## config.mk

```make
export PLATFORM = asap7
export DESIGN_NAME = legv8_imm_decode_stage
export DESIGN_NICKNAME = d
export VERILOG_FILES = /design/src/rtl/legv8_imm_pkg.sv /design/src/rtl/legv8_imm_extract.sv /design/src/rtl/legv8_imm_decode_stage.sv
export SDC_FILE = /design/constraint.sdc
export NUM_CORES = 1
export LEC_CHECK = 0
export ABC_CLOCK_PERIOD_IN_PS = 2760
export CORE_UTILIZATION = 50
export CORNER = WC
export CTS_CLUSTER_DIAMETER = 25
export DETAILED_ROUTE_END_ITERATION = 10
export DONT_BUFFER_PORTS = 1
export HOLD_SLACK_MARGIN = 8.0
export PLACE_DENSITY = 0.68
export SLEW_MARGIN = 40
export SYNTH_ARGS = -nofsm -noshare
export SYNTH_HDL_FRONTEND = slang
export SYNTH_SLANG_ARGS = --single-unit
```

## constraint.sdc

```tcl
# times in ps, capacitances in fF
create_clock -name clk -period 2760 [get_ports clk]
set_input_delay 414 -clock clk [delete_from_list [all_inputs] [get_ports clk]]
set_output_delay 414 -clock clk [all_outputs]
set_load 5 [all_outputs]
```

## src/rtl/legv8_imm_pkg.sv

```systemverilog
// legv8_imm_pkg
// Shared constants for the LEGv8 immediate-decode stage: the format tag
// encodings, the opcode patterns that select each instruction format, and the
// datapath widths.
//
// Build option: IMM_BRANCH_SHL2_EN (consumed by legv8_imm_extract) turns the
// B/CB word offsets into byte offsets.

package legv8_imm_pkg;

  localparam int DATA_W  = 64;
  localparam int INSTR_W = 32;

  // Format tags carried alongside the immediate.
  localparam logic [2:0] FMT_R  = 3'd0;
  localparam logic [2:0] FMT_I  = 3'd1;
  localparam logic [2:0] FMT_D  = 3'd2;
  localparam logic [2:0] FMT_B  = 3'd3;
  localparam logic [2:0] FMT_CB = 3'd4;
  localparam logic [2:0] FMT_IW = 3'd5;

  // B format, instr[31:26]
  localparam logic [5:0] OP_B  = 6'b000101;
  localparam logic [5:0] OP_BL = 6'b100101;

  // CB format, instr[31:24]
  localparam logic [7:0] OP_CBZ   = 8'b10110100;
  localparam logic [7:0] OP_CBNZ  = 8'b10110101;
  localparam logic [7:0] OP_BCOND = 8'b01010100;

  // D format, instr[31:21]
  localparam logic [10:0] OP_LDUR   = 11'b11111000010;
  localparam logic [10:0] OP_STUR   = 11'b11111000000;
  localparam logic [10:0] OP_LDURB  = 11'b00111000010;
  localparam logic [10:0] OP_STURB  = 11'b00111000000;
  localparam logic [10:0] OP_LDURH  = 11'b01111000010;
  localparam logic [10:0] OP_STURH  = 11'b01111000000;
  localparam logic [10:0] OP_LDURSW = 11'b10111000100;
  localparam logic [10:0] OP_STURW  = 11'b10111000000;

  // IW format, instr[31:23]
  localparam logic [8:0] OP_MOVZ = 9'b110100101;
  localparam logic [8:0] OP_MOVK = 9'b111100101;

  // I format, instr[31:22]
  localparam logic [9:0] OP_ADDI  = 10'b1001000100;
  localparam logic [9:0] OP_ADDIS = 10'b1011000100;
  localparam logic [9:0] OP_SUBI  = 10'b1101000100;
  localparam logic [9:0] OP_SUBIS = 10'b1111000100;
  localparam logic [9:0] OP_ANDI  = 10'b1001001000;
  localparam logic [9:0] OP_ORRI  = 10'b1011001000;
  localparam logic [9:0] OP_EORI  = 10'b1101001000;
  localparam logic [9:0] OP_ANDIS = 10'b1111001000;

endpackage

```

## src/rtl/legv8_imm_extract.sv

```systemverilog
// legv8_imm_extract
// Purely combinational format classifier and immediate generator.
//
// Ports:
//   instr  in   INSTR_W  instruction word
//   imm    out  DATA_W   extended immediate (0 for R format)
//   fmt    out  3        format tag (FMT_R..FMT_IW)
//
// Build option: IMM_BRANCH_SHL2_EN -- when defined, B and CB immediates are
// shifted left by 2 after sign extension (byte offset); otherwise the word
// offset is passed through and the branch adder does the shift.

import legv8_imm_pkg::*;

module legv8_imm_extract #(
  parameter int DATA_W  = legv8_imm_pkg::DATA_W,
  parameter int INSTR_W = legv8_imm_pkg::INSTR_W
) (
  input  logic [INSTR_W-1:0] instr,
  output logic [DATA_W-1:0]  imm,
  output logic [2:0]         fmt
);

  logic [5:0]  op_b;
  logic [7:0]  op_cb;
  logic [10:0] op_d;
  logic [8:0]  op_iw;
  logic [9:0]  op_i;

  logic [DATA_W-1:0] imm_b;
  logic [DATA_W-1:0] imm_cb;
  logic [DATA_W-1:0] imm_d;
  logic [DATA_W-1:0] imm_iw;
  logic [DATA_W-1:0] imm_i;

  assign op_b  = instr[31:26];
  assign op_cb = instr[31:24];
  assign op_d  = instr[31:21];
  assign op_iw = instr[31:23];
  assign op_i  = instr[31:22];

  assign imm_d  = {{(DATA_W-9){instr[20]}}, instr[20:12]};
  assign imm_i  = {{(DATA_W-12){1'b0}}, instr[21:10]};
  // MOVZ/MOVK: imm16 placed at halfword position hw (shift = hw*16).
  assign imm_iw = {{(DATA_W-16){1'b0}}, instr[20:5]} << {instr[22:21], 4'b0000};

`ifdef IMM_BRANCH_SHL2_EN
  assign imm_b  = {{(DATA_W-28){instr[25]}}, instr[25:0], 2'b00};
  assign imm_cb = {{(DATA_W-21){instr[23]}}, instr[23:5], 2'b00};
`else
  assign imm_b  = {{(DATA_W-26){instr[25]}}, instr[25:0]};
  assign imm_cb = {{(DATA_W-19){instr[23]}}, instr[23:5]};
`endif

  // Priority order matters: the first matching format wins.
  always_comb begin
    imm = '0;
    fmt = FMT_R;
    if (op_b == OP_B || op_b == OP_BL) begin
      imm = imm_b;
      fmt = FMT_B;
    end else if (op_cb == OP_CBZ || op_cb == OP_CBNZ || op_cb == OP_BCOND) begin
      imm = imm_cb;
      fmt = FMT_CB;
    end else if (op_d == OP_LDUR  || op_d == OP_STUR  ||
                 op_d == OP_LDURB || op_d == OP_STURB ||
                 op_d == OP_LDURH || op_d == OP_STURH ||
                 op_d == OP_LDURSW || op_d == OP_STURW) begin
      imm = imm_d;
      fmt = FMT_D;
    end else if (op_iw == OP_MOVZ || op_iw == OP_MOVK) begin
      imm = imm_iw;
      fmt = FMT_IW;
    end else if (op_i == OP_ADDI || op_i == OP_ADDIS ||
                 op_i == OP_SUBI || op_i == OP_SUBIS ||
                 op_i == OP_ANDI || op_i == OP_ORRI  ||
                 op_i == OP_EORI || op_i == OP_ANDIS) begin
      imm = imm_i;
      fmt = FMT_I;
    end
  end

endmodule

```

## src/rtl/legv8_imm_decode_stage.sv

```systemverilog
// legv8_imm_decode_stage
// Pipelined immediate-generation stage between IF/ID and EX. Decodes the
// instruction format and immediate, and registers imm/fmt/pc behind a
// valid/ready handshake with a one-entry skid buffer (two entries total).
//
// Ports:
//   clk, reset           clock; asynchronous active-high reset
//   flush                synchronous kill of every held entry
//   in_valid/in_ready    upstream handshake; in_instr, in_pc payload
//   out_valid/out_ready  downstream handshake; out_imm, out_fmt, out_pc payload
//
// Handshake: a beat transfers on a cycle where valid and ready are both high.
// Once out_valid is high it stays high with a stable payload until out_ready
// is seen. in_ready is !skid_valid, so it depends only on registered state.
//
// Build option: IMM_BRANCH_SHL2_EN (see legv8_imm_extract).

import legv8_imm_pkg::*;

module legv8_imm_decode_stage #(
  parameter int DATA_W  = legv8_imm_pkg::DATA_W,
  parameter int INSTR_W = legv8_imm_pkg::INSTR_W
) (
  input  logic               clk,
  input  logic               reset,
  input  logic               flush,
  input  logic               in_valid,
  output logic               in_ready,
  input  logic [INSTR_W-1:0] in_instr,
  input  logic [DATA_W-1:0]  in_pc,
  output logic               out_valid,
  input  logic               out_ready,
  output logic [DATA_W-1:0]  out_imm,
  output logic [2:0]         out_fmt,
  output logic [DATA_W-1:0]  out_pc
);

  logic [DATA_W-1:0] dec_imm;
  logic [2:0]        dec_fmt;

  logic              skid_valid;
  logic [DATA_W-1:0] skid_imm;
  logic [2:0]        skid_fmt;
  logic [DATA_W-1:0] skid_pc;

  logic in_fire;
  logic out_hold;

  legv8_imm_extract #(
    .DATA_W  (DATA_W),
    .INSTR_W (INSTR_W)
  ) u_extract (
    .instr (in_instr),
    .imm   (dec_imm),
    .fmt   (dec_fmt)
  );

  assign in_ready = !skid_valid;
  assign in_fire  = in_valid && in_ready;
  assign out_hold = out_valid && !out_ready;

  always_ff @(posedge clk or posedge reset) begin
    if (reset) begin
      out_valid  <= 1'b0;
      out_imm    <= '0;
      out_fmt    <= FMT_R;
      out_pc     <= '0;
      skid_valid <= 1'b0;
      skid_imm   <= '0;
      skid_fmt   <= FMT_R;
      skid_pc    <= '0;
    end else if (flush) begin
      // Payload registers keep stale data; only the valid bits matter.
      out_valid  <= 1'b0;
      skid_valid <= 1'b0;
    end else if (skid_valid) begin
      // in_ready is low here, so nothing new arrives; only drain skid to out.
      if (out_ready) begin
        out_imm    <= skid_imm;
        out_fmt    <= skid_fmt;
        out_pc     <= skid_pc;
        skid_valid <= 1'b0;
      end
    end else if (out_hold) begin
      // Out is stalled: park the new beat so upstream sees no back-pressure
      // combinationally from out_ready.
      if (in_fire) begin
        skid_imm   <= dec_imm;
        skid_fmt   <= dec_fmt;
        skid_pc    <= in_pc;
        skid_valid <= 1'b1;
      end
    end else begin
      // Out empty or draining this cycle: the new beat goes straight to out.
      if (in_fire) begin
        out_imm   <= dec_imm;
        out_fmt   <= dec_fmt;
        out_pc    <= in_pc;
        out_valid <= 1'b1;
      end else begin
        out_valid <= 1'b0;
      end
    end
  end

endmodule
```

==> impl_metrics.py, run 1 <==
metrics = {
    "sta": {
        "hold_slack_ps": 82.3,
        "worstMarginPinSlew_ps": 180,
        "drv_slew": 0,
        "tns_ps": 0,
        "final-setup-viol-count": 0,
        "max-slew-margin-rel": 0.438,
        "max_freq_mhz": 1200,
        "min_period_over_period": 0.301,
        "skew_ps": 10.3,
        "hold_viol_final": 0,
        "fin_crit_ps": 831,
        "rsz0062_at_grt": "no",
    },
    "synthesis": {
        "synth_seq_cells": 264,
        "synth_top_area_share": 0.513,
        "ys_seq_area_frac": 0.513,
        "synth_top_area_cell": "DFFASRHQNx1",
        "syn_avg_cell_area_um2": 0.154,
        "ys.warnings.count": 1,
        "async_flop_share": 1.00,
        "synth.distinct_cells": 35,
        "ys_dominant_reg_cell": "DFFASRHQNx1",
        "synth_area_um2": 195,
        "synth_common_cells": "DFFASRHQNx1 (264), INVx1 (150), NAND2x1 (143), AOI21x1 (104), BUFx2 (96)",
        "syn_inst": 1267,
        "yosysMostFrequentCell": "DFFASRHQNx1",
        "synth.area.top_cells": "DFFASRHQNx1 (51%), NAND2x1 (6.4%), AOI21x1 (6.2%), OA21x2 (4.5%), OA211x2 (4.2%)",
    },
    "critical_path": {
        "cp.arrival_ps": 933,
        "start_kind": "input port",
        "worstPathRequired_ps": 2862,
        "worstSetupEndpointType": "register",
        "crit_fanout": 31,
        "critical_path_class": "in2reg",
    },
    "power": {
        "p_sw_frac": 0.313,
        "power_uw": 239,
        "static-leakage-power_nw": 2150,
        "power_frac_seq": 0.470,
        "cellPowerDensity_mw_per_mm2": 1090,
        "pwr-share-clk": 0.299,
        "p_int_uw": 162,
        "combinationalPowerShare": 0.231,
        "ir_worst_vdd_mv": 0.345,
        "p_sw_uw": 74.7,
    },
    "run_status": {
        "status": "complete, no violations",
    },
    "grt": {
        "grt_max_degree": 103,
        "grt_usage": 0.111,
        "grt_pass1_vias": 11600,
        "grt_pass1_wl_um": 6790,
        "grt_overflow": 0,
    },
    "clock_network": {
        "postCtsSetupBuffers": 0,
        "ctsHoldBuffers": 0,
        "cts_tree": "done",
        "clk_latency_ps": 139,
        "cts-root-buf": "BUFx4",
        "clock_sinks": 264,
        "clkSlewWorstSetupHoldPaths_ps": 22,
        "cts_made_buffers": 34,
        "htree_levels": 2,
        "clk_path_buf_depth": 3,
        "cts-resized-gates": 0,
    },
    "flow_run": {
        "drv_cap": 0,
    },
    "die": {
        "die_w_um": 21.8,
        "num_io_pins": 234,
        "start_util": 0.510,
        "rows": 72,
        "fp.dieH_um": 21.8,
        "die_area_um2": 473,
        "core_area_um2": 383,
    },
    "cells_and_area": {
        "area_delta_synth_final_pct": 12.1,
        "num-nets-final": 1601,
        "drive_above_1_share": 0.205,
        "stdcell_area_um2": 219,
        "diodes": 0,
    },
    "route": {
        "vias": 13500,
        "wire_per_inst_um": 2.69,
        "viasPerCell": 8.10,
        "ant_nets": 0,
        "route.final.wire_length_um": 4480,
        "initialDrtViolationCount": 393,
        "dr.pass1.iters": 4,
        "drc": 0,
    },
    "hold_path": {
        "hp-class": "reg2reg",
    },
    "placed_design": {
        "placed_cell_area_um2": 208,
        "dp_hpwl_um": 2990,
        "port_buffers": 0,
        "place_congestion": 0.559,
    },
}
==> critical path, cell delays in order <==
cell and delay, ps:
INVx1 16, AND5x1 63, BUFx2 86, AND2x2 74, BUFx6f 44, BUFx6f 40
BUFx2 51, BUFx6f 44, AOI21x1 20, AO221x1 55, OAI21x1 15
==> cell type report <==
type | count | area (um^2)
repair buffers | 56 | 10.3
multi-input cells | 727 | 78.1
fillers | 2005 | 164
flip-flops and latches | 264 | 100
clock buffers | 55 | 7.76
inverters | 153 | 6.82
clock inverters | 1 | 0.0729
well taps | 144 | 4.20
tie cells | 264 | 11.5
==> path summary, 6_finish.rpt <==
| path | from | endpoint | slack, ps | depth (start not counted) |
|---|---|---|---|---|
| worst max-delay path | in_instr[30] | out_imm[44]$_DFFE_PP0P_ | 1929 | 11 |
| worst max register to register | skid_valid$_DFF_PP0_ | out_fmt[0]$_DFFE_PP0P_ | 2092 | 9 |
| worst min-delay path | out_imm[33]$_DFFE_PP0P_ | out_imm[33]$_DFFE_PP0P_ | 82 | 1 |
| min in group asynchronous | reset | out_pc[36]$_DFFE_PP0P_ | 256 | 1 |
| worst min register to register | out_imm[33]$_DFFE_PP0P_ | out_imm[33]$_DFFE_PP0P_ | 82 | 1 |
| max in group asynchronous | reset | out_pc[8]$_DFFE_PP0P_ | 2261 | 5 |
==> registers in the layout, indices dropped and copies added, names as in the netlist <==
register    cells
out_fmt         3
out_imm        64
out_pc         64
out_valid       1
skid_fmt        3
skid_imm       64
skid_pc        64
skid_valid      1
==> metal layers <==
metal | GRT usage | up-vias | wire (um)
M5 | 0.0260 | 0 | 168
M4 | 0.0517 | 183 | 640
M1 | - | 4569 | -
M3 | 0.210 | 1011 | 2080
M2 | 0.265 | 7712 | 1590
M7 | 0 | - | 0
M6 | 0 | 0 | 0
==> per-stage QoR <==
step / setup slack [ps] / instances / util
after floorplan: 1062 / 1530 / -
after global placement: 1746 / 1571 / 0.529
after detailed placement: 1741 / 1596 / 0.543
after CTS: 1891 / 1652 / 0.564
after global routing: 1929 / 1664 / 0.571
final: 1929 / 1664 / 0.571
==> cells in the final DEF, fill, tap and decap left out, types with 2 or more instances in the layout <==
cell / count
AND2x2: 18
AND3x1: 62
AND4x1: 7
AND4x2: 4
AND5x1: 2
AO21x1: 80
AO221x1: 46
AO222x2: 10
AO22x1: 6
AOI211x1: 2
AOI21x1: 104
AOI221x1: 18
BUFx10: 2
BUFx12f: 8
BUFx16f: 13
BUFx2: 19
BUFx3: 11
BUFx4: 7
BUFx5: 6
BUFx6f: 10
BUFx8: 35
DFFASRHQNx1: 264
INVx1: 148
INVx2: 3
INVx4: 2
NAND2x1: 143
OA211x2: 70
OA21x2: 87
OA22x2: 2
OAI21x1: 45
OR2x2: 2
OR3x1: 9
OR4x1: 3
TIEHIx1: 264
==> power groups by stage <==
stage | clock network, mW | registers (mW) | logic (mW)
floorplan | 0 | 0.113 | 0.0499
finish | 0.0714 | 0.112 | 0.0551
global route | 0.0754 | 0.113 | 0.0577
CTS | 0.0721 | 0.112 | 0.0546
global placement | 0 | 0.113 | 0.0525
detailed placement | 0 | 0.114 | 0.0544
==> logic make-up (layout without fill, tap and decap cells) <==
family          after synthesis  count (layout)  synth area share
other cells                   1             264          0.000224
buf+inv                     275             265            0.0869
simple gates                252             252             0.115
flops                       264             264             0.513
xor+xnor                      1               1          0.000822
compound gates              474             474             0.284
Note: power is estimated with default switching activity, not from simulation.
==> inputs of run 2 (changes only) <==
Settings changed: ABC_CLOCK_PERIOD_IN_PS 2760 to 850.
Clock period 2760 ps to 850 ps, I/O delays scaled along.
==> impl_metrics.py, run 2 (same netlist as run 1, synthesis figures left out) <==
metrics = {
    "run_status": {
        "status": "complete, no violations",
    },
    "placed_design": {
        "port_buffers": 0,
        "place_congestion": 0.551,
        "placed_cell_area_um2": 205,
        "dpl_worst_slack_ps": 223,
        "dp_hpwl_um": 2960,
    },
    "grt": {
        "grt_usage": 0.117,
        "grt_overflow": 0,
        "use_m3": 0.222,
        "use_m2": 0.282,
        "grt_pass1_wl_um": 7110,
        "grt_pass1_vias": 12100,
        "grt_max_degree": 87,
        "grt_use_m4": 0.0505,
        "busiest_layer": "M2",
    },
    "critical_path": {
        "critical_path_class": "reg2reg",
        "timing.rr.start": "skid_valid$_DFF_PP0_",
        "crit_fanout": 43,
        "worstSetupEndpointType": "register",
        "cpPeakStageDelay_ps": 157,
        "reg2reg_depth": 8,
        "crit_top_cell": "BUFx16f",
        "crit_path_cell_trace": "BUFx2 > INVx4 > BUFx6f > BUFx16f > BUFx16f > OR4x1 > OA211x2 > AO21x1",
        "timing.rr.end": "out_fmt[0]$_DFFE_PP0P_",
        "worstPathRequired_ps": 978,
        "cp.arrival_ps": 777,
        "start_kind": "register",
        "reg2reg_slack_ps": 201,
        "crit_slowest_cell": "DFFASRHQNx1",
    },
    "hold_path": {
        "hp-class": "in2async",
    },
    "route": {
        "dr.pass1.iters": 4,
        "wire_per_inst_um": 2.70,
        "dr_wl_m4_um": 724,
        "viasPerCell": 8.04,
        "vias": 14100,
        "ant_nets": 0,
        "wl_m3_um": 2210,
        "initialDrtViolationCount": 376,
        "route.final.wire_length_um": 4750,
        "drc": 0,
        "wl_m2_um": 1640,
    },
    "die": {
        "rows": 72,
        "die_area_um2": 473,
        "core_area_um2": 383,
        "start_util": 0.510,
        "num_io_pins": 234,
        "die_w_um": 21.8,
        "fp.dieH_um": 21.8,
    },
    "cells_and_area": {
        "stdcell_area_um2": 225,
        "num-nets-final": 1693,
        "final_cell_mix": "DFFASRHQNx1 (264), TIEHIx1 (264), INVx1 (148), NAND2x1 (143), BUFx2 (117)",
        "area_delta_synth_final_pct": 15.3,
        "diodes": 0,
        "fin_util": 0.588,
        "fillCellCount": 1973,
        "drive_above_1_share": 0.252,
    },
    "clock_network": {
        "clk_path_buf_depth": 3,
        "postCtsSetupBuffers": 0,
        "clock_sinks": 264,
        "clkSlewWorstSetupHoldPaths_ps": 22,
        "cts_tree": "done",
        "clk_latency_ps": 143,
        "cts-root-buf": "BUFx4",
        "htree_levels": 2,
        "cts_made_buffers": 35,
    },
    "sta": {
        "worst_slack_ps": 201,
        "skew_ps": 11.0,
        "rsz0062_at_grt": "no",
        "max_freq_mhz": 1540,
        "max-slew-margin-rel": 0.388,
        "min_period_over_period": 0.764,
        "fin_crit_ps": 649,
        "hold_viol_final": 0,
        "tns_ps": 0,
        "drv_slew": 0,
        "hold_slack_ps": 19.4,
        "final-setup-viol-count": 0,
        "worstMarginPinSlew_ps": 196,
    },
    "power": {
        "ir_worst_vdd_mv": 1.10,
        "static-leakage-power_nw": 2180,
        "cellPowerDensity_mw_per_mm2": 3540,
    },
    "flow_run": {
        "drv_cap": 0,
    },
}
## run 2: worst max-delay path, delay by kind of cell (launching register included)
kind | cells | cell delay (ps)
AO/OA/AOI/OAI | 2 | 93
flip-flops | 1 | 157
buffers and inverters | 5 | 303
AND/OR/NAND/NOR | 1 | 59
## run 2: metrics by stage
step,power (mW),cells
2_1_floorplan,0.524,1530
3_3_place_gp,0.535,1575
3_5_place_dp,0.539,1586
4_1_cts,0.795,1726
5_1_grt,0.821,1759
6_report,0.796,1759
## run 2: where the power goes
part	total, mW	leakage, nW	internal, mW	switching, mW
Sequential	0.363	640	0.325	0.0374
Combinational	0.183	1380	0.0736	0.108
Clock	0.251	160	0.148	0.102
Total	0.796	2180	0.546	0.247
## run 2: how the worst max path moves through the flow
stage                                        end            startpoint  slack (ps)  cells after the start
final                     out_fmt[0]$_DFFE_PP0P_  skid_valid$_DFF_PP0_         201                      8
after global routing      out_fmt[0]$_DFFE_PP0P_  skid_valid$_DFF_PP0_         173                      8
after CTS                 out_pc[13]$_DFFE_PP0P_  skid_valid$_DFF_PP0_         219                      8
after detailed placement   out_pc[9]$_DFFE_PP0P_  skid_valid$_DFF_PP0_         223                      8
after global placement    out_pc[10]$_DFFE_PP0P_  skid_valid$_DFF_PP0_         245                      5
after floorplan           out_fmt[0]$_DFFE_PP0P_                 reset          94                      1
## run 2: per-layer routing
layer  vias to the layer above  share of wire
M7                           -              0
M6                           0        0.00021
M5                           4          0.036
M4                         199           0.15
M3                        1258           0.47
M2                        7932           0.34
M1                        4756              -
## run 2: layout make-up
cell class,count,area (um^2),area share
sequential,264,100,0.444
multi-input combinational,727,78.1,0.347
timing repair buffer,147,15.6,0.0691
tie,264,11.5,0.0513
clock buffer,57,8.57,0.0381
inverter,153,6.85,0.0304
tap,144,4.20,0.0186
clock inverter,3,0.219,0.000971
## run 2: timing repair
action,4_1_cts,5_1_grt
hold buffers,80,19
hold endpoints to repair,137,19
resized for setup,0,0
==> inputs of run 3 (changes only) <==
Settings changed: ABC_AREA set to 1, ABC_CLOCK_PERIOD_IN_PS 850 to 680.
Clock period 850 ps to 680 ps, I/O delays scaled along.
==> impl_metrics.py, run 3 <==
metrics = {
    "run_status": {
        "status": "complete, no violations",
    },
    "placed_design": {
        "dp_hpwl_um": 3650,
        "port_buffers": 0,
        "placed_cell_area_um2": 241,
        "place_congestion": 0.592,
        "placedCellCount": 1995,
    },
    "grt": {
        "grt_max_degree": 75,
        "grt_usage": 0.107,
        "grt_pass1_wl_um": 7730,
        "grt_pass1_vias": 13800,
        "grt_overflow": 0,
    },
    "power": {
        "static-leakage-power_nw": 2580,
        "p_sw_uw": 339,
        "combinationalPowerShare": 0.272,
        "cellPowerDensity_mw_per_mm2": 3830,
        "power_frac_seq": 0.450,
        "ir_worst_vdd_mv": 3.00,
        "p_int_uw": 651,
        "pwr-share-clk": 0.279,
        "p_sw_frac": 0.342,
    },
    "critical_path": {
        "cp.arrival_ps": 668,
        "crit_fanout": 31,
        "reg2reg_slack_ps": 97,
        "worstSetupEndpointType": "register",
        "worstPathRequired_ps": 765,
        "critical_path_class": "reg2reg",
        "crit_start": "skid_valid$_DFF_PP0_",
        "timing.rr.end": "out_pc[45]$_DFFE_PP0P_",
        "reg2reg_depth": 9,
        "start_kind": "register",
        "timing.rr.start": "skid_valid$_DFF_PP0_",
    },
    "clock_network": {
        "clk_path_buf_depth": 3,
        "cts_tree": "done",
        "cts-root-buf": "BUFx8",
        "cts_made_buffers": 17,
        "clk_latency_ps": 125,
        "cts-resized-gates": 0,
        "clkSlewWorstSetupHoldPaths_ps": 23,
        "ctsHoldBuffers": 84,
        "htree_levels": 1,
        "postCtsSetupBuffers": 0,
        "clock_sinks": 264,
    },
    "synthesis": {
        "syn_avg_cell_area_um2": 0.139,
        "ys_dominant_reg_cell": "DFFASRHQNx1",
        "synth_top_area_share": 0.434,
        "synth_area_um2": 231,
        "synth_seq_cells": 264,
        "synth_common_cells": "AO21x1 (275), DFFASRHQNx1 (264), NOR2x1 (260), INVx1 (185), OAI21x1 (151)",
        "syn_inst": 1655,
        "synth_top_area_cell": "DFFASRHQNx1",
        "synth.area.top_cells": "DFFASRHQNx1 (43%), AO21x1 (10%), NOR2x1 (9.9%), OAI21x1 (7.6%), NOR3x1 (5.3%)",
        "synth.distinct_cells": 36,
        "ys_seq_area_frac": 0.434,
        "async_flop_share": 1.00,
        "ys.warnings.count": 1,
        "yosysMostFrequentCell": "AO21x1",
    },
    "sta": {
        "skew_ps": 12.8,
        "worstMarginPinSlew_ps": 182,
        "tns_ps": 0,
        "min_period_over_period": 0.857,
        "rsz0062_at_grt": "no",
        "final-setup-viol-count": 0,
        "drv_slew": 0,
        "max-slew-margin-rel": 0.430,
        "max_freq_mhz": 1720,
        "hold_viol_final": 0,
        "fin_crit_ps": 583,
    },
    "die": {
        "die_w_um": 23.5,
        "start_util": 0.504,
        "num_io_pins": 234,
        "rows": 79,
        "fp.dieH_um": 23.5,
        "core_area_um2": 457,
        "die_area_um2": 551,
    },
    "cells_and_area": {
        "fin_util": 0.567,
        "diodes": 0,
        "fin_cells": 2148,
        "num-nets-final": 2081,
        "drive_above_1_share": 0.142,
        "stdcell_area_um2": 259,
        "final_cell_mix": "AO21x1 (275), DFFASRHQNx1 (264), TIEHIx1 (264), NOR2x1 (260), INVx1 (183)",
        "final_common_cell": "AO21x1",
        "area_delta_synth_final_pct": 12.5,
    },
    "route": {
        "dr_wl_m4_um": 572,
        "drc": 0,
        "wl_m2_um": 1810,
        "ant_nets": 0,
        "viasPerCell": 7.25,
        "dr.pass1.iters": 3,
        "route.final.wire_length_um": 5030,
        "initialDrtViolationCount": 389,
        "vias": 15600,
        "wl_m3_um": 2470,
        "wire_per_inst_um": 2.34,
    },
    "flow_run": {
        "drv_cap": 0,
    },
    "hold_path": {
        "hold_start": "in_pc[52]",
        "holdPathStages": 2,
        "holdPathEnd": "out_pc[52]$_DFFE_PP0P_",
        "hp-class": "in2reg",
    },
}
[run 3: cell count changes after synthesis, sizes merged, moves of 37 or more]
cell / previous run / this run
OA21: 87 / 6
AOI21: 104 / 55
AND3: 62 / 3
INV: 153 / 193
OA211: 70 / 0
NOR2: 1 / 268
AND2: 18 / 55
AO21: 80 / 275
OAI21: 45 / 151
NOR3: 1 / 77
AO221: 47 / 0
[run 3: cell families (layout without fill, tap and decap cells)]
| family | Yosys count | in the layout | share of synthesized area |
|---|---|---|---|
| buffers and inverters | 313 | 385 | 0.0877 |
| DFF | 264 | 264 | 0.434 |
| other | 1 | 264 | 0.000190 |
| and+or+nand+nor | 566 | 566 | 0.252 |
| AOI/OAI and AO/OA | 511 | 511 | 0.226 |
[run 3: layer usage]
metal,up-vias,global-route usage
M7,-,0
M6,0,0
M5,2,0.0243
M4,167,0.0349
M3,936,0.214
M2,8777,0.253
M1,5692,-
[run 3: per-stage QoR]
step           hold WS, ps  setup slack (ps)  power [mW]
5_1_grt               8.21              79.6        1.03
6_report              12.2              97.5       0.993
4_1_cts               8.12               105       0.992
2_1_floorplan         77.5               168       0.680
3_5_place_dp          80.4               118       0.704
3_3_place_gp          80.6               135       0.697
[run 3: worst max-delay path: stages (launching register included)]
cell,delay (ps)
DFFASRHQNx1,137
INVx8,54
AO21x1,49
INVx1,23
NOR2x2,37
BUFx5,70
BUFx12,62
BUFx16f,45
NOR2x1,20
AO21x1,26
[run 3: power by group through the flow]
stage                     clock [mW]  sequential [mW]  combinational, mW
after global routing           0.292            0.451              0.284
after CTS                      0.281            0.447              0.265
after global placement             0            0.451              0.246
after detailed placement           0            0.452              0.252
final                          0.277            0.447              0.270
after floorplan                    0            0.446              0.234
[run 3: worst max-delay path by stage]
stage	slack, ps	endpoint
floorplan	168	out_fmt[0]$_DFFE_PP0P_
global placement	135	skid_imm[26]$_DFFE_PP0P_
detailed placement	118	out_pc[45]$_DFFE_PP0P_
CTS	105	out_pc[47]$_DFFE_PP0P_
global route	80	out_pc[46]$_DFFE_PP0P_
finish	97	out_pc[45]$_DFFE_PP0P_
[run 3: layout make-up]
class	instances	area [um^2]
Inverter	193	8.97
Multi-Input combinational cell	1077	110
Tie cell	264	11.5
Sequential cell	264	100
Clock inverter	7	0.904
Timing Repair Buffer	163	17.2
Clock buffer	22	5.85
Tap cell	158	4.61
Fill cell	2356	198
